### src/rtl/pea_pkg.sv
// pea_pkg: PE control word layout, idle word and sequencer state type shared by the PE array blocks.
`default_nettype none

package pea_pkg;

  localparam int CTRL_W = 11;

  // Control word layout, MSB first: output(3) op1(3) op2(3) opcode(2).
  localparam int OUT_W = 3;
  localparam int OP1_W = 3;
  localparam int OP2_W = 3;
  localparam int OPC_W = 2;

  localparam int OPC_LSB = 0;
  localparam int OP2_LSB = OPC_LSB + OPC_W;
  localparam int OP1_LSB = OP2_LSB + OP2_W;
  localparam int OUT_LSB = OP1_LSB + OP1_W;

  // An output field of 000 means no writeback, so the all-zero word is harmless.
  localparam logic [CTRL_W-1:0] NOP_CTRL = 11'b000_000_000_00;

  typedef enum logic [0:0] {
    SEQ_IDLE = 1'b0,
    SEQ_RUN  = 1'b1
  } seq_state_t;

  function automatic logic [CTRL_W-1:0] pe_ctrl_pack(
    input logic [OUT_W-1:0] out_f,
    input logic [OP1_W-1:0] op1_f,
    input logic [OP2_W-1:0] op2_f,
    input logic [OPC_W-1:0] opc_f
  );
    logic [CTRL_W-1:0] word;
    word = '0;
    word[OUT_LSB +: OUT_W] = out_f;
    word[OP1_LSB +: OP1_W] = op1_f;
    word[OP2_LSB +: OP2_W] = op2_f;
    word[OPC_LSB +: OPC_W] = opc_f;
    return word;
  endfunction

endpackage

`default_nettype wire

### src/rtl/pe_ctrl_sequencer.sv
// pe_ctrl_sequencer: replays a stored program of PE control words, each held HOLD cycles, with stall and looping.
// Looping over multiple passes is built only when PE_SEQ_LOOP_EN is defined.
`default_nettype none

module pe_ctrl_sequencer
  import pea_pkg::*;
#(
  parameter int DEPTH  = 16,
  parameter int HOLD   = 5,
  parameter int LOOP_W = 8
) (
  input  logic                       clk,
  input  logic                       rst,
  input  logic                       cfg_we_i,
  input  logic [$clog2(DEPTH)-1:0]   cfg_addr_i,
  input  logic [CTRL_W-1:0]          cfg_data_i,
  input  logic                       start_i,
  input  logic [$clog2(DEPTH+1)-1:0] prog_len_i,
  input  logic [LOOP_W-1:0]          loop_cnt_i,
  input  logic                       stall_i,
  output logic [CTRL_W-1:0]          ctrl_o,
  output logic                       ctrl_valid_o,
  output logic                       busy_o,
  output logic                       done_o,
  output logic                       err_o,
  output logic [$clog2(DEPTH)-1:0]   pc_o
);

  localparam int AW = $clog2(DEPTH);
  localparam int LW = $clog2(DEPTH + 1);
  localparam int HW = (HOLD > 1) ? $clog2(HOLD) : 1;

  localparam logic [LW-1:0] LEN_MAX   = LW'(DEPTH);
  localparam logic [HW-1:0] HOLD_LAST = HW'(HOLD - 1);

  logic [CTRL_W-1:0] mem_q [DEPTH];

  seq_state_t        state_q, state_d;
  logic [AW-1:0]     pc_q, pc_d;
  logic [HW-1:0]     hold_q, hold_d;
  logic [AW-1:0]     len_m1_q, len_m1_d;
  logic [CTRL_W-1:0] ctrl_q, ctrl_d;
  logic              done_q, done_d;
  logic              err_q, err_d;
  logic              w_mem_we;
  logic              w_len_ok;
  logic [AW-1:0]     w_pc_inc;

`ifdef PE_SEQ_LOOP_EN
  logic [LOOP_W-1:0] pass_q, pass_d;
  logic [LOOP_W-1:0] loops_q, loops_d;
`else
  logic              w_unused_loop;
  assign w_unused_loop = ^loop_cnt_i;
`endif

  assign w_len_ok = (prog_len_i != '0) && (prog_len_i <= LEN_MAX);
  assign w_pc_inc = pc_q + AW'(1);

  always_comb begin
    state_d  = state_q;
    pc_d     = pc_q;
    hold_d   = hold_q;
    len_m1_d = len_m1_q;
    ctrl_d   = ctrl_q;
    done_d   = 1'b0;
    err_d    = err_q;
    w_mem_we = 1'b0;
`ifdef PE_SEQ_LOOP_EN
    pass_d   = pass_q;
    loops_d  = loops_q;
`endif
    unique case (state_q)
      SEQ_IDLE: begin
        pc_d   = '0;
        ctrl_d = NOP_CTRL;
        if (start_i) begin
          if (w_len_ok) begin
            state_d  = SEQ_RUN;
            hold_d   = '0;
            len_m1_d = AW'(prog_len_i - LW'(1));
            ctrl_d   = mem_q[0];
            err_d    = 1'b0;
`ifdef PE_SEQ_LOOP_EN
            pass_d   = '0;
            loops_d  = loop_cnt_i;
`endif
          end else begin
            err_d = 1'b1;
          end
          // A write colliding with start is dropped and flagged.
          if (cfg_we_i) begin
            err_d = 1'b1;
          end
        end else if (cfg_we_i) begin
          w_mem_we = 1'b1;
        end
      end
      SEQ_RUN: begin
        if (!stall_i) begin
          if (cfg_we_i) begin
            err_d = 1'b1;
          end
          if (hold_q != HOLD_LAST) begin
            hold_d = hold_q + HW'(1);
          end else begin
            hold_d = '0;
            if (pc_q != len_m1_q) begin
              pc_d   = w_pc_inc;
              ctrl_d = mem_q[w_pc_inc];
`ifdef PE_SEQ_LOOP_EN
            end else if (pass_q != loops_q) begin
              pc_d   = '0;
              pass_d = pass_q + LOOP_W'(1);
              ctrl_d = mem_q[0];
`endif
            end else begin
              state_d = SEQ_IDLE;
              pc_d    = '0;
              done_d  = 1'b1;
              ctrl_d  = NOP_CTRL;
            end
          end
        end
      end
      default: begin
        state_d = SEQ_IDLE;
      end
    endcase
  end

  always_ff @(posedge clk) begin
    if (rst) begin
      state_q  <= SEQ_IDLE;
      pc_q     <= '0;
      hold_q   <= '0;
      len_m1_q <= '0;
      ctrl_q   <= NOP_CTRL;
      done_q   <= 1'b0;
      err_q    <= 1'b0;
`ifdef PE_SEQ_LOOP_EN
      pass_q   <= '0;
      loops_q  <= '0;
`endif
    end else begin
      state_q  <= state_d;
      pc_q     <= pc_d;
      hold_q   <= hold_d;
      len_m1_q <= len_m1_d;
      ctrl_q   <= ctrl_d;
      done_q   <= done_d;
      err_q    <= err_d;
`ifdef PE_SEQ_LOOP_EN
      pass_q   <= pass_d;
      loops_q  <= loops_d;
`endif
    end
  end

  // Program memory is deliberately outside reset so a program survives a reset.
  always_ff @(posedge clk) begin
    if (!rst && w_mem_we) begin
      mem_q[cfg_addr_i] <= cfg_data_i;
    end
  end

  assign ctrl_o       = ctrl_q;
  assign ctrl_valid_o = (state_q == SEQ_RUN);
  assign busy_o       = (state_q == SEQ_RUN);
  assign done_o       = done_q;
  assign err_o        = err_q;
  assign pc_o         = pc_q;

endmodule

`default_nettype wire

### config.mk
export PLATFORM = ihp-sg13g2
export DESIGN_NAME = pe_ctrl_sequencer
export DESIGN_NICKNAME = d
export VERILOG_FILES = /design/src/rtl/pea_pkg.sv /design/src/rtl/pe_ctrl_sequencer.sv
export SDC_FILE = /design/constraint.sdc
export NUM_CORES = 1
export LEC_CHECK = 0
export BUFFER_PORTS_ARGS = -buffer_cell sg13g2_buf_4
export CAP_MARGIN = 10
export CELL_PAD_IN_SITES_DETAIL_PLACEMENT = 1
export CELL_PAD_IN_SITES_GLOBAL_PLACEMENT = 1
export CORE_ASPECT_RATIO = 1.5
export CORE_MARGIN = 20
export CORE_UTILIZATION = 51
export CTS_BUF_LIST = sg13g2_buf_16
export DETAILED_ROUTE_END_ITERATION = 12
export PLACE_DENSITY_LB_ADDON = 0.1
export SYNTH_ARGS = -nofsm -noshare
export SYNTH_HDL_FRONTEND = slang
export SYNTH_SLANG_ARGS = --single-unit
### constraint.sdc
create_clock -name clk -period 2.05 [get_ports clk]
set_clock_uncertainty 0.2 [all_clocks]
set_input_delay 0.205 -clock clk [delete_from_list [all_inputs] [get_ports clk]]
set_output_delay 0.205 -clock clk [all_outputs]
set_load 0.005 [all_outputs]
### ihp-sg13g2_excerpts/config.mk
# From ihp-sg13g2/config.mk (excerpt)
# A value set with ?= is a default, which the design's own settings replace.
export DONT_USE_CELLS += \
sg13g2_lgcp_1 \
sg13g2_sighold \
sg13g2_slgcp_1 \
sg13g2_dfrbp_2
export CORE_MARGIN ?= 17.5
export PLACE_DENSITY ?= 0.65
export MIN_ROUTING_LAYER    ?= Metal2
export MAX_ROUTING_LAYER    ?= Metal5
### ihp-sg13g2_excerpts/tech.lef
# From ihp-sg13g2/lef/sg13g2_tech.lef (excerpt)
LAYER Metal1
  TYPE ROUTING ;
  DIRECTION HORIZONTAL ;
  PITCH 0.42 ;
  WIDTH 0.16 ;
END Metal1
LAYER Metal2
  TYPE ROUTING ;
  DIRECTION VERTICAL ;
  PITCH 0.48 ;
  WIDTH 0.20 ;
END Metal2
LAYER Metal3
  TYPE ROUTING ;
  DIRECTION HORIZONTAL ;
  PITCH 0.42 ;
  WIDTH 0.20 ;
END Metal3
LAYER Metal4
  TYPE ROUTING ;
  DIRECTION VERTICAL ;
  PITCH 0.48 ;
  WIDTH 0.20 ;
END Metal4
LAYER Metal5
  TYPE ROUTING ;
  DIRECTION HORIZONTAL ;
  PITCH 0.42 ;
  WIDTH 0.20 ;
END Metal5
# From ihp-sg13g2/lef/sg13g2_stdcell.lef (excerpt)
SITE CoreSite
  CLASS CORE ;
  SIZE 0.48 BY 3.78 ;
END CoreSite
### ihp-sg13g2_excerpts/setRC.tcl
# From ihp-sg13g2/setRC.tcl (excerpt)
# Resistance in kohm and capacitance in pF, per um of wire. Final timing uses extracted values instead.
set_layer_rc -layer Metal2 -resistance 2.53519E-03 -capacitance 1.69121E-04
set_layer_rc -layer Metal3 -resistance 1.54329E-03 -capacitance 1.82832E-04
set_layer_rc -layer Metal4 -resistance 6.31424E-04 -capacitance 1.66454E-04
set_layer_rc -layer Metal5 -resistance 6.84051E-04 -capacitance 8.57431E-05
set_wire_rc -signal -resistance 2.07259E-03 -capacitance 1.73072E-04
set_wire_rc -clock -resistance 2.48603E-03 -capacitance 1.44812E-04
### ihp-sg13g2_excerpts/cells.lib
/* An excerpt, not the whole library; the values are those that the flow read. Cells: for some kinds
   of gate, the type with the most total area after synthesis of the first run. It also covers part
   of the worst setup path after layout of the first run. Delay tables are given for some arcs of
   that path. The other tables are samples, cut to their first index points. Everything else is left
   out. */
/* ihp-sg13g2/lib/sg13g2_stdcell_typ_1p20V_25C.lib */
library (sg13g2_stdcell_typ_1p20V_25C) {
  delay_model : table_lookup;
  capacitive_load_unit (1,pf);
  leakage_power_unit : "1pW";
  time_unit : "1ns";
  voltage_unit : "1V";
  nom_temperature : 25;
  nom_voltage : 1.2;
  operating_conditions (sg13g2_stdcell_typ_1p20V_25C) {
    process : 1;
    temperature : 25;
    voltage : 1.2;
  }
  power_lut_template (POWER_7x7ds1) {
    variable_1 : input_transition_time;
    variable_2 : total_output_net_capacitance;
  }
  lu_table_template (TIMING_DELAY_7x7ds1) {
    variable_1 : input_net_transition;
    variable_2 : total_output_net_capacitance;
  }
  power_lut_template (passive_POWER_7x1ds1) {
    variable_1 : input_transition_time;
  }
  cell (sg13g2_a22oi_1) {
    area : 10.8486;
    cell_leakage_power : 138.865;
    pin (Y) {
      direction : "output";
      function : "!((A1*A2)+(B1*B2))";
    }
    pin (A1) {
      direction : "input";
      capacitance : 0.00310361;
      rise_capacitance : 0.00308057;
      fall_capacitance : 0.00312665;
    }
    pin (A2) {
      direction : "input";
      capacitance : 0.00309569;
      rise_capacitance : 0.00314706;
      fall_capacitance : 0.00304433;
    }
    pin (B1) {
      direction : "input";
      capacitance : 0.00303787;
      rise_capacitance : 0.00317505;
      fall_capacitance : 0.0029007;
    }
    pin (B2) {
      direction : "input";
      capacitance : 0.00301539;
      rise_capacitance : 0.00307879;
      fall_capacitance : 0.002952;
    }
  }
  cell (sg13g2_dfrbpq_1) {
    area : 48.9888;
    cell_leakage_power : 510.516;
    pin (Q) {
      direction : "output";
      function : "IQ";
    }
    pin (CLK) {
      direction : "input";
      capacitance : 0.00276968;
      rise_capacitance : 0.00296935;
      fall_capacitance : 0.00253673;
      internal_power () {
        rise_power (passive_POWER_7x1ds1) {
          index_1 ("0.0186, 0.0966, 0.174");
          values ( \
            "0.0110468, 0.0106605, 0.0106869" \
          );
        }
      }
    }
    pin (D) {
      direction : "input";
      capacitance : 0.00141962;
      rise_capacitance : 0.00140953;
      fall_capacitance : 0.00142972;
    }
    pin (RESET_B) {
      direction : "input";
      capacitance : 0.00508666;
      rise_capacitance : 0.00509659;
      fall_capacitance : 0.00507838;
    }
    ff (IQ,IQN) {
      clear : "RESET_B'";
      clocked_on : "CLK";
      next_state : "D";
    }
  }
  cell (sg13g2_inv_1) {
    area : 5.4432;
    pin (Y) {
      direction : "output";
      function : "!(A)";
      timing () {
        related_pin : "A";
        timing_sense : negative_unate;
        timing_type : combinational;
        cell_fall (TIMING_DELAY_7x7ds1) {
          index_1 ("0.0186, 0.0966, 0.174, 0.3294, 0.6408, 1.263, 2.5074");
          index_2 ("0.001, 0.0234, 0.039, 0.0648, 0.108, 0.18, 0.3");
          values ( \
            "0.0198838, 0.0721482, 0.106608, 0.163526, 0.258838, 0.417664, 0.68239", \
            "0.0396842, 0.11785, 0.155482, 0.21366, 0.309006, 0.467732, 0.732414", \
            "0.0504068, 0.151895, 0.196172, 0.259858, 0.357974, 0.517016, 0.781368", \
            "0.0639681, 0.20284, 0.259958, 0.33725, 0.447722, 0.613551, 0.87889", \
            "0.0825663, 0.278092, 0.355484, 0.457674, 0.59548, 0.788178, 1.07181", \
            "0.10692, 0.382434, 0.493138, 0.633677, 0.820791, 1.06594, 1.40599", \
            "0.138582, 0.518518, 0.678865, 0.883179, 1.1421, 1.4823, 1.92415" \
          );
        }
      }
    }
    pin (A) {
      direction : "input";
      capacitance : 0.00286745;
      rise_capacitance : 0.0029192;
      fall_capacitance : 0.00281571;
    }
  }
  cell (sg13g2_mux2_1) {
    area : 18.144;
    cell_leakage_power : 246.339;
    pin (X) {
      direction : "output";
      function : "(!S*A0)+(S*A1)";
      internal_power () {
        related_pin : "S";
        rise_power (POWER_7x7ds1) {
          index_1 ("0.0186, 0.0966, 0.174");
          index_2 ("0.001, 0.0234, 0.039");
          values ( \
            "0.00907677, 0.00945737, 0.00948487", \
            "0.00898543, 0.00934673, 0.00940513", \
            "0.00895423, 0.00924473, 0.00930633" \
          );
        }
      }
    }
    pin (A0) {
      direction : "input";
      capacitance : 0.00278055;
      rise_capacitance : 0.00282301;
      fall_capacitance : 0.00273808;
    }
    pin (A1) {
      direction : "input";
      capacitance : 0.00288461;
      rise_capacitance : 0.0029269;
      fall_capacitance : 0.00284232;
    }
    pin (S) {
      direction : "input";
      capacitance : 0.00505031;
      rise_capacitance : 0.00509659;
      fall_capacitance : 0.00500403;
    }
  }
  cell (sg13g2_nand3_1) {
    area : 9.072;
    pin (Y) {
      direction : "output";
      function : "!(A*B*C)";
      timing () {
        related_pin : "C";
        timing_sense : negative_unate;
        timing_type : combinational;
        cell_fall (TIMING_DELAY_7x7ds1) {
          index_1 ("0.0186, 0.0966, 0.174, 0.3294, 0.6408, 1.263, 2.5074");
          index_2 ("0.001, 0.0234, 0.039, 0.0648, 0.108, 0.18, 0.3");
          values ( \
            "0.0571511, 0.192513, 0.285443, 0.439264, 0.696317, 1.12471, 1.839", \
            "0.0828929, 0.223763, 0.317191, 0.471129, 0.728545, 1.15743, 1.87152", \
            "0.099889, 0.250183, 0.344842, 0.499122, 0.756678, 1.18554, 1.8998", \
            "0.123249, 0.295429, 0.395541, 0.55316, 0.811579, 1.24064, 1.95658", \
            "0.153729, 0.37037, 0.482429, 0.65214, 0.919915, 1.35218, 2.06685", \
            "0.191117, 0.4857, 0.621321, 0.817591, 1.11162, 1.56554, 2.29138", \
            "0.248953, 0.650458, 0.832689, 1.07665, 1.42319, 1.93123, 2.70611" \
          );
        }
      }
    }
    pin (A) {
      direction : "input";
      capacitance : 0.00287977;
      rise_capacitance : 0.00291574;
      fall_capacitance : 0.0028438;
    }
    pin (B) {
      direction : "input";
      capacitance : 0.00300949;
      rise_capacitance : 0.00311491;
      fall_capacitance : 0.00290407;
    }
    pin (C) {
      direction : "input";
      capacitance : 0.00297917;
      rise_capacitance : 0.00310025;
      fall_capacitance : 0.00285809;
    }
  }
}
Yosys cells after proc, flatten, opt, wreduce, memory -nomap -nowiden
Memories as Yosys holds them, arrays and structs flattened.
Cells that the tools add are included.
{"block": "totals", "mem_count": 1, "latchBits": 0, "word_cells": 62, "ramBits": 176, "output_inout_bits": 19, "rom_bits": 0, "register_bits": 25, "input_bits": 33}
{"block": "classes", "n_reduce_logical": 9, "div_mod_pow": 0, "n_mux": 33, "n_addsub": 3, "order_cmp": 1, "n_shift": 0, "mul": 0, "n_bitwise": 1, "n_eq_ne": 7}
{"name": "mem_q", "depth": 16, "width": 11, "rd": 2, "rd_clocked_by_memory_dff": 0, "write_ports": 1, "line_no": "pe_ctrl_sequencer.sv:36", "text": "logic [CTRL_W-1:0] mem_q [DEPTH];"}
{"cell": "11-bit two-way mux", "n": 5}
{"cell": "11-bit case mux with 2 select lines", "n": 1}
{"cell": "1-bit two-way mux", "n": 16}
{"cell": "3-bit two-way mux", "n": 4}
{"cell": "4-bit two-way mux", "n": 3}
{"cell": "2-bit inequality test, second input constant", "n": 5}
{"cell": "3-bit AND reduction", "n": 3}
{"cell": "4-bit case mux with 2 select lines", "n": 1}
{"cell": "3-bit case mux with 2 select lines", "n": 1}
{"cell": "5-bit <= comparator, second input constant", "n": 1}
{"cell": "5-bit nonzero test", "n": 1}
{"cell": "4-bit by 1-bit adder with 4-bit output, second input constant", "n": 1}
{"cell": "4-bit inequality test", "n": 1}
{"cell": "1-bit case mux with 2 select lines", "n": 2}
{"cell": "4-bit OR reduction", "n": 1}
{"cell": "4-bit by 1-bit subtractor with 4-bit output, second input constant", "n": 1}
{"cell": "3-bit by 1-bit adder with 3-bit output, second input constant", "n": 1}
{"cell": "3-bit inequality test, second input constant", "n": 1}
{"cell": "1-bit logical AND", "n": 2}
{"cell": "2-bit AND reduction", "n": 1}
{"cell": "1-bit logical NOT", "n": 1}
{"cell": "1-bit inverter", "n": 1}

Depth between registers and ports, before layout
Gate-level depths: netlist of the first run.
{"block": "depth", "depth_word": 6, "mapped_depth": 8, "depth_no_buf": 5}

Worst setup path before layout of the first run
OpenSTA, ideal clock, no wires.
{"block": "synth_path", "kind": "reg2reg", "startpoint": "register state_q (netlist: busy_o)", "endpoint": "memory mem_q[4][1]", "stages_incl_launch_ff": 8, "path_slack_ns": 0.612, "t_arrival_ns": 1.115, "setup_ns": 0.122, "synth_period_minus_slack_ns": 1.438, "t_required_ns": 1.728, "n_path_buf": 2, "cell_sequence": "dfrbpq_1 -> buf_8 -> or2_1 -> nor3_2 -> nand3b_1 -> nor3_2 -> buf_8 -> mux2_1"}
{"block": "synth_via", "elab_chain_cells": 4}
{"element": "start: declaration", "line_no": "pe_ctrl_sequencer.sv:38", "text": "seq_state_t state_q, state_d;"}
{"element": "start signal: assignment", "line_no": "pe_ctrl_sequencer.sv:146", "text": "state_q <= state_d;"}
{"element": "1-bit two-way mux", "line_no": "pe_ctrl_sequencer.sv:73", "text": "unique case (state_q)"}
{"element": "1-bit logical AND", "line_no": "pe_ctrl_sequencer.sv:162", "text": "if (!rst && w_mem_we) begin"}
{"element": "1-bit two-way mux", "line_no": "pe_ctrl_sequencer.sv:162"}
{"element": "1-bit two-way mux (implied by the code)", "line_no": "pe_ctrl_sequencer.sv:163", "text": "mem_q[cfg_addr_i] <= cfg_data_i;"}
{"element": "end: declaration", "line_no": "pe_ctrl_sequencer.sv:36"}
Every way passes these cells.

Worst setup path after layout of the first run
{"block": "layout_path", "startpoint": "input port cfg_we_i", "endpoint": "memory mem_q[12][2]"}
{"block": "layout_via", "elab_chain_cells": 6}
{"element": "start: declaration", "line_no": "pe_ctrl_sequencer.sv:14", "text": "input logic cfg_we_i,"}
{"element": "1-bit two-way mux", "line_no": "pe_ctrl_sequencer.sv:95", "text": "end else if (cfg_we_i) begin"}
{"element": "1-bit two-way mux", "line_no": "pe_ctrl_sequencer.sv:77", "text": "if (start_i) begin"}
{"element": "1-bit two-way mux", "line_no": "pe_ctrl_sequencer.sv:73"}
{"element": "1-bit logical AND", "line_no": "pe_ctrl_sequencer.sv:162"}
{"element": "1-bit two-way mux", "line_no": "pe_ctrl_sequencer.sv:162"}
{"element": "1-bit two-way mux (implied by the code)", "line_no": "pe_ctrl_sequencer.sv:163"}
Every way passes these cells.

The excerpt's cells in the synthesized netlist of the first run
{"lib_cell": "dfrbpq_1", "n": 201, "total_area_um2": 9846.7}
{"lib_cell": "mux2_1", "n": 220, "total_area_um2": 3991.7}
{"lib_cell": "a22oi_1", "n": 59, "total_area_um2": 640.1}
{"lib_cell": "nand3_1", "n": 14, "total_area_um2": 127.0}
{"lib_cell": "inv_1", "n": 4, "total_area_um2": 21.8}
{"lib_cell": "other types (24)", "n": 271, "total_area_um2": 2745.2}
{"lib_cell": "all cells", "n": 769, "total_area_um2": 17372.5}

Cell delays on the worst setup path of the routed design of the first run
Loads are pin plus wire capacitance. Wire resistance can move a delay away from a plain table lookup.
{"block": "layout_launch", "kind": "in2reg", "port_arrival_ns": 0.2050}
{"lib_cell": "dlygate4sd3_1", "arc": "A->X", "edges": "rise->rise", "input_wire_delay_ns": 0.0000, "in_slew_ns": 0.0001, "fanout": 1, "load_cap_pF": 0.0061, "cell_delay_ns": 0.3532}
{"lib_cell": "buf_4", "arc": "A->X", "edges": "rise->rise", "input_wire_delay_ns": 0.0001, "in_slew_ns": 0.0454, "fanout": 3, "load_cap_pF": 0.0151, "cell_delay_ns": 0.0967}
{"lib_cell": "inv_1", "arc": "A->Y", "edges": "rise->fall", "input_wire_delay_ns": 0.0002, "in_slew_ns": 0.0328, "fanout": 2, "load_cap_pF": 0.0135, "cell_delay_ns": 0.0551}
{"lib_cell": "nor3_2", "arc": "A->Y", "edges": "fall->rise", "input_wire_delay_ns": 0.0001, "in_slew_ns": 0.0489, "fanout": 2, "load_cap_pF": 0.0191, "cell_delay_ns": 0.1606}
{"lib_cell": "nand3_1", "arc": "C->Y", "edges": "rise->fall", "input_wire_delay_ns": 0.0004, "in_slew_ns": 0.1519, "fanout": 4, "load_cap_pF": 0.0277, "cell_delay_ns": 0.2683}
{"lib_cell": "nor3_2", "arc": "C->Y", "edges": "fall->rise", "input_wire_delay_ns": 0.0004, "in_slew_ns": 0.2464, "fanout": 4, "load_cap_pF": 0.0286, "cell_delay_ns": 0.2423}
{"lib_cell": "buf_2", "arc": "A->X", "edges": "rise->rise", "input_wire_delay_ns": 0.0007, "in_slew_ns": 0.2326, "fanout": 8, "load_cap_pF": 0.0715, "cell_delay_ns": 0.2384}
{"lib_cell": "mux2_1", "arc": "S->X", "edges": "rise->fall", "input_wire_delay_ns": 0.0030, "in_slew_ns": 0.1524, "fanout": 1, "load_cap_pF": 0.0055, "cell_delay_ns": 0.2004}
{"block": "layout_capture", "t_arrival_ns": 1.8250, "t_required_ns": 1.9696, "path_slack_ns": 0.1446}

==> impl_metrics.env, run 1 <==
export IMPL_num_rows=59
export IMPL_gp_congestion=0.487
export IMPL_root_buffer="buf_16"
export IMPL_fmax_ghz=0.525
export IMPL_setup_viol_count_final=0
export IMPL_drv_fanout=0
export IMPL_arrival_ps=1820
export IMPL_rsz0062_at_grt="no"
export IMPL_power_frac_clock=0.349
export IMPL_period_minus_slack_ps=1910
export IMPL_reg2reg_depth=7
export IMPL_synth_seq_cells=201
export IMPL_cts_inserted_buffers=31
export IMPL_yosysSeqAreaShare=0.567
export IMPL_die_y_um=266
export IMPL_combPwrFrac=0.059
export IMPL_synth_area_top_cells="dfrbpq_1 57%, mux2_1 23%, a22oi_1 3.7%"
export IMPL_drt_pass1_iterations=4
export IMPL_total_power_mw=10.3
export IMPL_synth_top_flop_cell="dfrbpq_1"
export IMPL_cpMaxStageDelayCell="dlygate4sd3_1"
export IMPL_endpoint="mem_q[12][2]"
export IMPL_leakagePower_nw=824
export IMPL_drtAntennaViolNets=0
export IMPL_drive_gt1_frac=0.117
export IMPL_status="complete, no violations"
export IMPL_crit_required_ps=1970
export IMPL_ctsHtreeMaxLevel=2
export IMPL_grt_ovfl_total=0
export IMPL_powerDensity_nw_per_um2=485
export IMPL_yosysTopAreaCell="dfrbpq_1"
export IMPL_fin_crit_sh=0.929
export IMPL_max_slew_margin=0.813
export IMPL_synth_yosys_warnings=1
export IMPL_cts_tree="done"
export IMPL_syn_cell_area_um2=17400
export IMPL_p_switching_mw=1.59
export IMPL_swShare=0.155
export IMPL_maxCapViolCount=0
export IMPL_totalNegativeSetupSlack_ps=0
export IMPL_grt_pass1_vias=7220
export IMPL_coreArea_um2=33500
export IMPL_clk_latency_ps=250
export IMPL_num_antenna_cells=0
export IMPL_critical_path_most_common_cell="nor3_2"
export IMPL_rr_endpoint="ctrl_o[8]"
export IMPL_synth_top_area_frac=0.567
export IMPL_postLayoutCoreUtil=0.631
export IMPL_min_path_type="primary input to flip-flop"
export IMPL_path_cells="dlygate4sd3_1 -> buf_4 -> inv_1 -> nor3_2 -> nand3_1 -> nor3_2 -> buf_2 -> mux2_1"
export IMPL_hold_viol=0
export IMPL_postCtsSetupBuffers=0
export IMPL_drt_total_wl_mm=33.5
export IMPL_initial_core_util=0.519
export IMPL_tap_cells=0
export IMPL_dieArea_um2=50700
export IMPL_cp_max_fo=8
export IMPL_reg2reg_from="pc_o[0]"
export IMPL_syn_to_final_growth_pct=21.7
export IMPL_reg2reg_slack_ps=240
export IMPL_p_int_mw=8.67
export IMPL_hold_path_depth=3
export IMPL_final_max_slew_violation_count=0
export IMPL_tightest_slew_ps=469
export IMPL_cts_resized_gates=0
export IMPL_antenna_found_initial=0
export IMPL_grt_usage=0.0882
export IMPL_worstSetupStartpoint="cfg_we_i"
export IMPL_viasPerCell=6.07
export IMPL_port_buffers=43
export IMPL_drtIter0Drc=292
export IMPL_synth_cell_types=29
export IMPL_clk_pin_slew_ps=20
export IMPL_hpwl_mm=25.6
export IMPL_ios=52
export IMPL_slowest_delay_ps=350
export IMPL_ir_drop_uv=8400
export IMPL_clockBufferDepth=3
export IMPL_cp_end_kind="flip-flop"
export IMPL_postSynthCellCount=769
export IMPL_p_seq_frac=0.591
export IMPL_grt_max_degree=9
export IMPL_drc=0
export IMPL_syn_area_per_cell_um2=22.6
export IMPL_die_width_um=191
export IMPL_worst_setup_path_type="primary input to flip-flop"
export IMPL_nNetsFinal=1096
export IMPL_cp_start_kind="primary input"
export IMPL_routedWlPerCell_um=31.4
export IMPL_grt_pass1_wl_mm=52.0
export IMPL_cts_sinks=201
export IMPL_via_count=6461
power by group through the flow:
stage,combinational [mW],sequential (mW),clock [mW]
3_3_place_gp,0.559,6.08,0
5_1_grt,0.674,6.10,3.75
2_1_floorplan,0.453,6.05,0
3_5_place_dp,0.583,6.11,0
6_report,0.610,6.07,3.59
4_1_cts,0.606,6.07,3.60
per-stage QoR:
step	area [um^2]	hold slack, ps	instances	setup WS [ps]
after floorplan	18800	79.9	969	612
after global placement	19400	103	1019	292
after detailed placement	19400	107	1019	241
after CTS	21100	6.16	1065	152
after global routing	21100	25.2	1065	64.0
final	21100	33.1	1065	145
registers in the layout (all words and copies together), names as in the netlist:
name	cells
ctrl_o	11
done_o	1
mem_q	176
busy_o	1
err_o	1
len_m1_q	4
hold_q	3
pc_o	4
cells in the mapped netlist, types with 12 or more instances:
cell,number
a21oi_1,31
a221oi_1,23
a22oi_1,59
buf_1,49
buf_2,18
dfrbpq_1,201
mux2_1,220
nand2b_1,12
nand3_1,14
nor2_1,34
o21ai_1,28
how the worst min path moves through the flow:
stage / start / end / slack [ps]
detailed placement: len_m1_q[1] / len_m1_q[1] / 110
CTS: start_i / err_o / 6
floorplan: len_m1_q[2] / len_m1_q[2] / 80
finish: start_i / err_o / 30
global placement: len_m1_q[1] / len_m1_q[1] / 100
global route: stall_i / hold_q[0] / 30
cells in the final DEF (no fill, tap or decap), types with 5 or more instances in the layout:
cell	n
o21ai_1	28
dlygate4sd3_1	11
a21oi_1	31
nor4_2	5
a22oi_1	59
nand3_1	14
nor2b_1	8
inv_1	5
nand2b_1	12
mux2_1	220
nor3_1	8
buf_16	34
xor2_1	6
a221oi_1	23
nor2_2	9
buf_2	20
tiehi	201
dfrbpq_1	201
nor2_1	34
buf_4	47
buf_1	60
nand2_1	8
kinds of logic (layout without fill, tap and decap cells):
group | count (synthesis) | in the layout | synth area share
multiplexers | 220 | 220 | 0.230
flip-flops | 201 | 201 | 0.567
AO/OA/AOI/OAI | 141 | 141 | 0.0869
AND/OR/NAND/NOR | 112 | 112 | 0.0611
buffers and inverters | 85 | 181 | 0.0475
XOR/XNOR | 9 | 9 | 0.00752
other | 1 | 201 | 0.000418
area by class of cell:
cell class | count | area [um^2]
clock buffer | 34 | 1540
clock inverter | 1 | 5.44
fill | 1915 | 12400
inverter | 4 | 21.8
multi-input combinational | 482 | 6700
sequential | 201 | 9850
tie | 201 | 1460
timing repair buffer | 142 | 1570
critical path: cells and delay by family:
kind | cells | cell delay [ps]
AND/OR/NAND/NOR | 3 | 670
buffers and inverters | 4 | 750
multiplexers | 1 | 200
routing by layer:
layer	wire, um	GRT usage	vias to the layer above
Metal1	-	-	3346
Metal2	19700	0.245	3040
Metal3	13100	0.122	75
Metal5	0	0	-
Metal4	649	0.000623	0
timing repair:
item | 4_1_cts | 5_1_grt
hold buffers | 11 | 0
hold endpoints to repair | 29 | 0
endpoints found under the setup margin | 0 | 0
No activity file was read; power rests on OpenSTA's default activity.
==> inputs of run 2 (changes only) <==
- clock period: 2.05 -> 2 ns (I/O delays scaled with it)
==> impl_metrics.env, run 2 (same netlist as run 1, synthesis figures left out) <==
export IMPL_rsz0062_at_grt="no"
export IMPL_status="complete, no violations"
export IMPL_drt_total_wl_mm=33.8
export IMPL_via_count=6461
export IMPL_final_max_slew_violation_count=0
export IMPL_grt_pass1_wl_mm=52.9
export IMPL_setup_viol_count_final=0
export IMPL_ios=52
export IMPL_clk_latency_ps=250
export IMPL_num_rows=59
export IMPL_drive_gt1_frac=0.114
export IMPL_arrival_ps=1810
export IMPL_reg2reg_from="pc_o[1]"
export IMPL_path_cells="dlygate4sd3_1 -> buf_4 -> inv_1 -> nor4_2 -> nand2_1 -> nor2_2 -> buf_2 -> mux2_1"
export IMPL_wl_metal4_um=413
export IMPL_initial_core_util=0.519
export IMPL_reg2reg_depth=7
export IMPL_cpMaxStageDelayCell="dlygate4sd3_1"
export IMPL_holdWs_ps=43.5
export IMPL_die_y_um=266
export IMPL_clk_pin_slew_ps=20
export IMPL_hold_viol=0
export IMPL_p_seq_frac=0.591
export IMPL_path_delay_family="buffers and inverters"
export IMPL_reg2reg_slack_ps=220
export IMPL_tap_cells=0
export IMPL_leakagePower_nw=814
export IMPL_grt_ovfl_total=0
export IMPL_cts_sinks=201
export IMPL_cts_tree="done"
export IMPL_die_width_um=191
export IMPL_syn_to_final_growth_pct=22.1
export IMPL_cp_end_kind="flip-flop"
export IMPL_num_antenna_cells=0
export IMPL_regMostFlops="mem_q"
export IMPL_rr_endpoint="ctrl_o[9]"
export IMPL_path_buf_inv=4
export IMPL_port_buffers=43
export IMPL_drt_metal2_wl_mm=20.3
export IMPL_grt_usage=0.0899
export IMPL_metal3RoutedLength_mm=13.1
export IMPL_gp_congestion=0.480
export IMPL_swShare=0.155
export IMPL_cp_start_kind="primary input"
export IMPL_max_slew_margin=0.832
export IMPL_worst_setup_path_type="primary input to flip-flop"
export IMPL_root_buffer="buf_16"
export IMPL_cts_inserted_buffers=31
export IMPL_largest_register_ff_count=176
export IMPL_hpwl_mm=25.6
export IMPL_postCtsSetupBuffers=0
export IMPL_drt_pass1_iterations=4
export IMPL_drtAntennaViolNets=0
export IMPL_p_int_mw=8.89
export IMPL_hold_start="stall_i"
export IMPL_cts_resized_gates=0
export IMPL_period_minus_slack_ps=1890
export IMPL_fin_crit_sh=0.943
export IMPL_dieArea_um2=50700
export IMPL_min_path_type="primary input to flip-flop"
export IMPL_drv_fanout=0
export IMPL_maxCapViolCount=0
export IMPL_clockBufferDepth=3
export IMPL_hold_path_depth=4
export IMPL_nNetsFinal=1102
export IMPL_antenna_found_initial=0
export IMPL_crit_required_ps=1920
export IMPL_routedWlPerCell_um=31.6
export IMPL_slowest_delay_ps=350
export IMPL_whs_endpoint="hold_q[0]"
export IMPL_powerDensity_nw_per_um2=496
export IMPL_combPwrFrac=0.060
export IMPL_p_switching_mw=1.63
export IMPL_totalNegativeSetupSlack_ps=0
export IMPL_fillers=1934
export IMPL_cp_max_fo=8
export IMPL_ctsHtreeMaxLevel=2
export IMPL_drc=0
export IMPL_final_cell_mix="220 x mux2_1, 201 x dfrbpq_1, 201 x tiehi"
export IMPL_grt_max_degree=9
export IMPL_ir_drop_uv=15000
export IMPL_fmax_ghz=0.530
export IMPL_drtIter0Drc=237
export IMPL_final_common_cell="mux2_1"
export IMPL_grt_pass1_vias=7246
export IMPL_viasPerCell=6.03
export IMPL_power_frac_clock=0.349
export IMPL_coreArea_um2=33500
export IMPL_tightest_slew_ps=422
export IMPL_postLayoutCoreUtil=0.633
[run 2: changes by cell type in the layout (fill, tap and decap cells not counted), sizes merged]
cell | previous run | this run
dlygate4sd3 | 11 | 15
buf | 165 | 167
[run 2: worst reg2reg max path, delay by kind of cell (launching register included)]
family                 cells  stage delay, ps
buffers and inverters      3             630
AOI/OAI and AO/OA          3             440
DFF                        1             280
and+or+nand+nor            1             100
[run 2: power by group through the flow]
stage	clock, mW	sequential [mW]	combinational (mW)
CTS	3.70	6.22	0.626
floorplan	0	6.20	0.465
global placement	0	6.23	0.568
global route	3.83	6.25	0.699
finish	3.67	6.22	0.631
detailed placement	0	6.26	0.595
[run 2: cell type report]
type,instances,area [um^2],share of cell area
tie cells,201,1460,0.0688
clock buffers,34,1540,0.0727
multi-input cells,482,6700,0.316
flip-flops and latches,201,9850,0.464
repair buffers,148,1640,0.0772
inverters,4,21.8,0.00103
clock inverters,1,5.44,0.000257
[run 2: worst max path at each step]
| stage | start | end | slack, ps | cells after the start |
|---|---|---|---|---|
| 5_1_grt | rst | ctrl_o[9] | 30 | 8 |
| 2_1_floorplan | busy_o | mem_q[4][1] | 560 | 7 |
| 3_3_place_gp | start_i | mem_q[12][3] | 240 | 7 |
| 3_5_place_dp | start_i | mem_q[12][2] | 190 | 7 |
| 6_report | cfg_we_i | mem_q[9][3] | 110 | 8 |
| 4_1_cts | cfg_we_i | mem_q[12][4] | 120 | 8 |
[run 2: timing repair]
action	CTS	global route
hold buffers	15	0
endpoints found under the setup margin	0	0
endpoints found under the hold margin	27	0
[run 2: metrics by stage]
stage,worst slack (ps),area [um^2],std cells,power [mW]
floorplan,562,18800,969,6.66
finish,115,21200,1071,10.5
detailed placement,189,19400,1021,6.86
global route,28.4,21200,1071,10.8
CTS,116,21200,1071,10.5
global placement,242,19400,1021,6.80
[run 2: layer usage]
layer,global-route usage,part of all wire
Metal2,0.251,0.60
Metal3,0.124,0.39
Metal4,0.000623,0.012
Metal5,0,0
==> inputs of run 3 (changes only) <==
- CORE_UTILIZATION: 51 -> 45
==> impl_metrics.env, run 3 (same netlist as run 1, synthesis figures left out) <==
export IMPL_initial_core_util=0.464
export IMPL_fmax_ghz=0.530
export IMPL_final_common_cell="mux2_1"
export IMPL_cp_max_fo=8
export IMPL_num_antenna_cells=0
export IMPL_antenna_found_initial=0
export IMPL_cts_sinks=201
export IMPL_whs_endpoint="err_o"
export IMPL_rr_endpoint="ctrl_o[4]"
export IMPL_cts_resized_gates=0
export IMPL_grt_ovfl_total=0
export IMPL_dieArea_um2=56300
export IMPL_reg2reg_depth=7
export IMPL_combPwrFrac=0.059
export IMPL_grt_pass1_vias=7119
export IMPL_p_int_mw=8.89
export IMPL_clockBufferDepth=3
export IMPL_maxCapViolCount=0
export IMPL_drc=0
export IMPL_clk_pin_slew_ps=20
export IMPL_drt_total_wl_mm=34.2
export IMPL_gp_congestion=0.454
export IMPL_grt_pass1_wl_mm=52.6
export IMPL_hold_viol=0
export IMPL_holdWs_ps=34.0
export IMPL_regMostFlops="mem_q"
export IMPL_drtIter0Drc=279
export IMPL_slowest_delay_ps=350
export IMPL_die_width_um=200
export IMPL_swShare=0.155
export IMPL_cp_start_kind="primary input"
export IMPL_totalNegativeSetupSlack_ps=0
export IMPL_drive_gt1_frac=0.117
export IMPL_drt_pass1_iterations=4
export IMPL_rsz0062_at_grt="no"
export IMPL_cp_end_kind="flip-flop"
export IMPL_path_cells="dlygate4sd3_1 -> buf_4 -> inv_1 -> nor3_2 -> nand3_1 -> nor3_2 -> buf_2 -> mux2_1"
export IMPL_hold_start="start_i"
export IMPL_status="complete, no violations"
export IMPL_cts_tree="done"
export IMPL_num_rows=62
export IMPL_tap_cells=0
export IMPL_place_area_um2=19400
export IMPL_worst_setup_path_type="primary input to flip-flop"
export IMPL_power_frac_clock=0.349
export IMPL_min_path_type="primary input to flip-flop"
export IMPL_hold_path_depth=3
export IMPL_reg2reg_slack_ps=180
export IMPL_via_count=6457
export IMPL_ios=52
export IMPL_p_switching_mw=1.63
export IMPL_critical_path_most_common_cell="nor3_2"
export IMPL_path_delay_family="buffers and inverters"
export IMPL_path_buf_inv=4
export IMPL_leakagePower_nw=1060
export IMPL_port_buffers=43
export IMPL_final_cell_mix="220 x mux2_1, 201 x dfrbpq_1, 201 x tiehi"
export IMPL_drtAntennaViolNets=0
export IMPL_cts_inserted_buffers=31
export IMPL_grt_max_degree=9
export IMPL_tightest_slew_ps=434
export IMPL_clk_latency_ps=250
export IMPL_p_seq_frac=0.591
export IMPL_viasPerCell=6.03
export IMPL_root_buffer="buf_16"
export IMPL_hpwl_mm=26.4
export IMPL_period_minus_slack_ps=1890
export IMPL_syn_to_final_growth_pct=21.9
export IMPL_reg2reg_from="pc_o[0]"
export IMPL_die_y_um=281
export IMPL_nNetsFinal=1101
export IMPL_grt_usage=0.0817
export IMPL_design_area_um2=21200
export IMPL_drv_fanout=0
export IMPL_arrival_ps=1810
export IMPL_setup_viol_count_final=0
export IMPL_crit_required_ps=1920
export IMPL_powerDensity_nw_per_um2=497
export IMPL_ir_drop_uv=30600
export IMPL_max_slew_margin=0.827
export IMPL_largest_register_ff_count=176
export IMPL_final_max_slew_violation_count=0
export IMPL_ctsHtreeMaxLevel=2
export IMPL_cpMaxStageDelayCell="dlygate4sd3_1"
export IMPL_coreArea_um2=37500
export IMPL_fin_crit_sh=0.943
export IMPL_routedWlPerCell_um=31.9
run 3: cell count changes in the layout (fill, tap and decap cells not counted):
| cell | delta |
|---|---|
| buf_2 | +4 |
| buf_1 | -2 |
| buf_4 | -1 |
| dlygate4sd3_1 | -2 |
run 3: through the flow:
stage / power, mW / instances / worst slack [ps] / utilization
5_1_grt: 10.8 / 1070 / 4.35 / 0.565
4_1_cts: 10.5 / 1070 / 87.4 / 0.565
6_report: 10.5 / 1070 / 113 / 0.565
3_3_place_gp: 6.81 / 1022 / 180 / 0.518
3_5_place_dp: 6.86 / 1022 / 150 / 0.518
2_1_floorplan: 6.66 / 969 / 562 / -
run 3: routing by layer:
layer | vias up | GRT usage | routed length [um]
Metal1 | 3362 | - | -
Metal3 | 45 | 0.118 | 14100
Metal2 | 3050 | 0.219 | 19800
Metal4 | 0 | 0 | 282
Metal5 | - | 0 | 0
run 3: worst max path at each step:
| stage | startpoint | to | slack (ps) | depth (start not counted) |
|---|---|---|---|---|
| finish | cfg_we_i | mem_q[12][6] | 110 | 8 |
| global route | cfg_we_i | mem_q[12][9] | 4 | 8 |
| CTS | cfg_we_i | mem_q[12][9] | 90 | 8 |
| detailed placement | pc_o[0] | ctrl_o[4] | 150 | 7 |
| global placement | pc_o[0] | ctrl_o[9] | 180 | 7 |
| floorplan | busy_o | mem_q[4][1] | 560 | 7 |
run 3: tightest hold or removal path: stages:
cell,delay (ps)
buf_4,60
a221oi_1,120
nor3_1,60
run 3: final cells by class:
class | instances | area [um^2]
inverters | 4 | 21.8
repair buffers | 147 | 1610
multi-input cells | 482 | 6700
clock buffers | 34 | 1540
fillers | 2246 | 16300
clock inverters | 1 | 5.44
flip-flops and latches | 201 | 9850
tie cells | 201 | 1460
run 3: power groups by stage:
| stage | Clock [mW] | Combinational, mW | Sequential (mW) |
|---|---|---|---|
| after floorplan | 0 | 0.465 | 6.20 |
| after global placement | 0 | 0.575 | 6.24 |
| after detailed placement | 0 | 0.598 | 6.26 |
| after CTS | 3.71 | 0.623 | 6.22 |
| after global routing | 3.85 | 0.692 | 6.25 |
| final | 3.67 | 0.626 | 6.22 |
run 3: timing repair:
action | 4_1_cts | 5_1_grt
hold endpoints to repair | 27 | 0
setup buffers | 0 | 0
hold buffers | 13 | 0
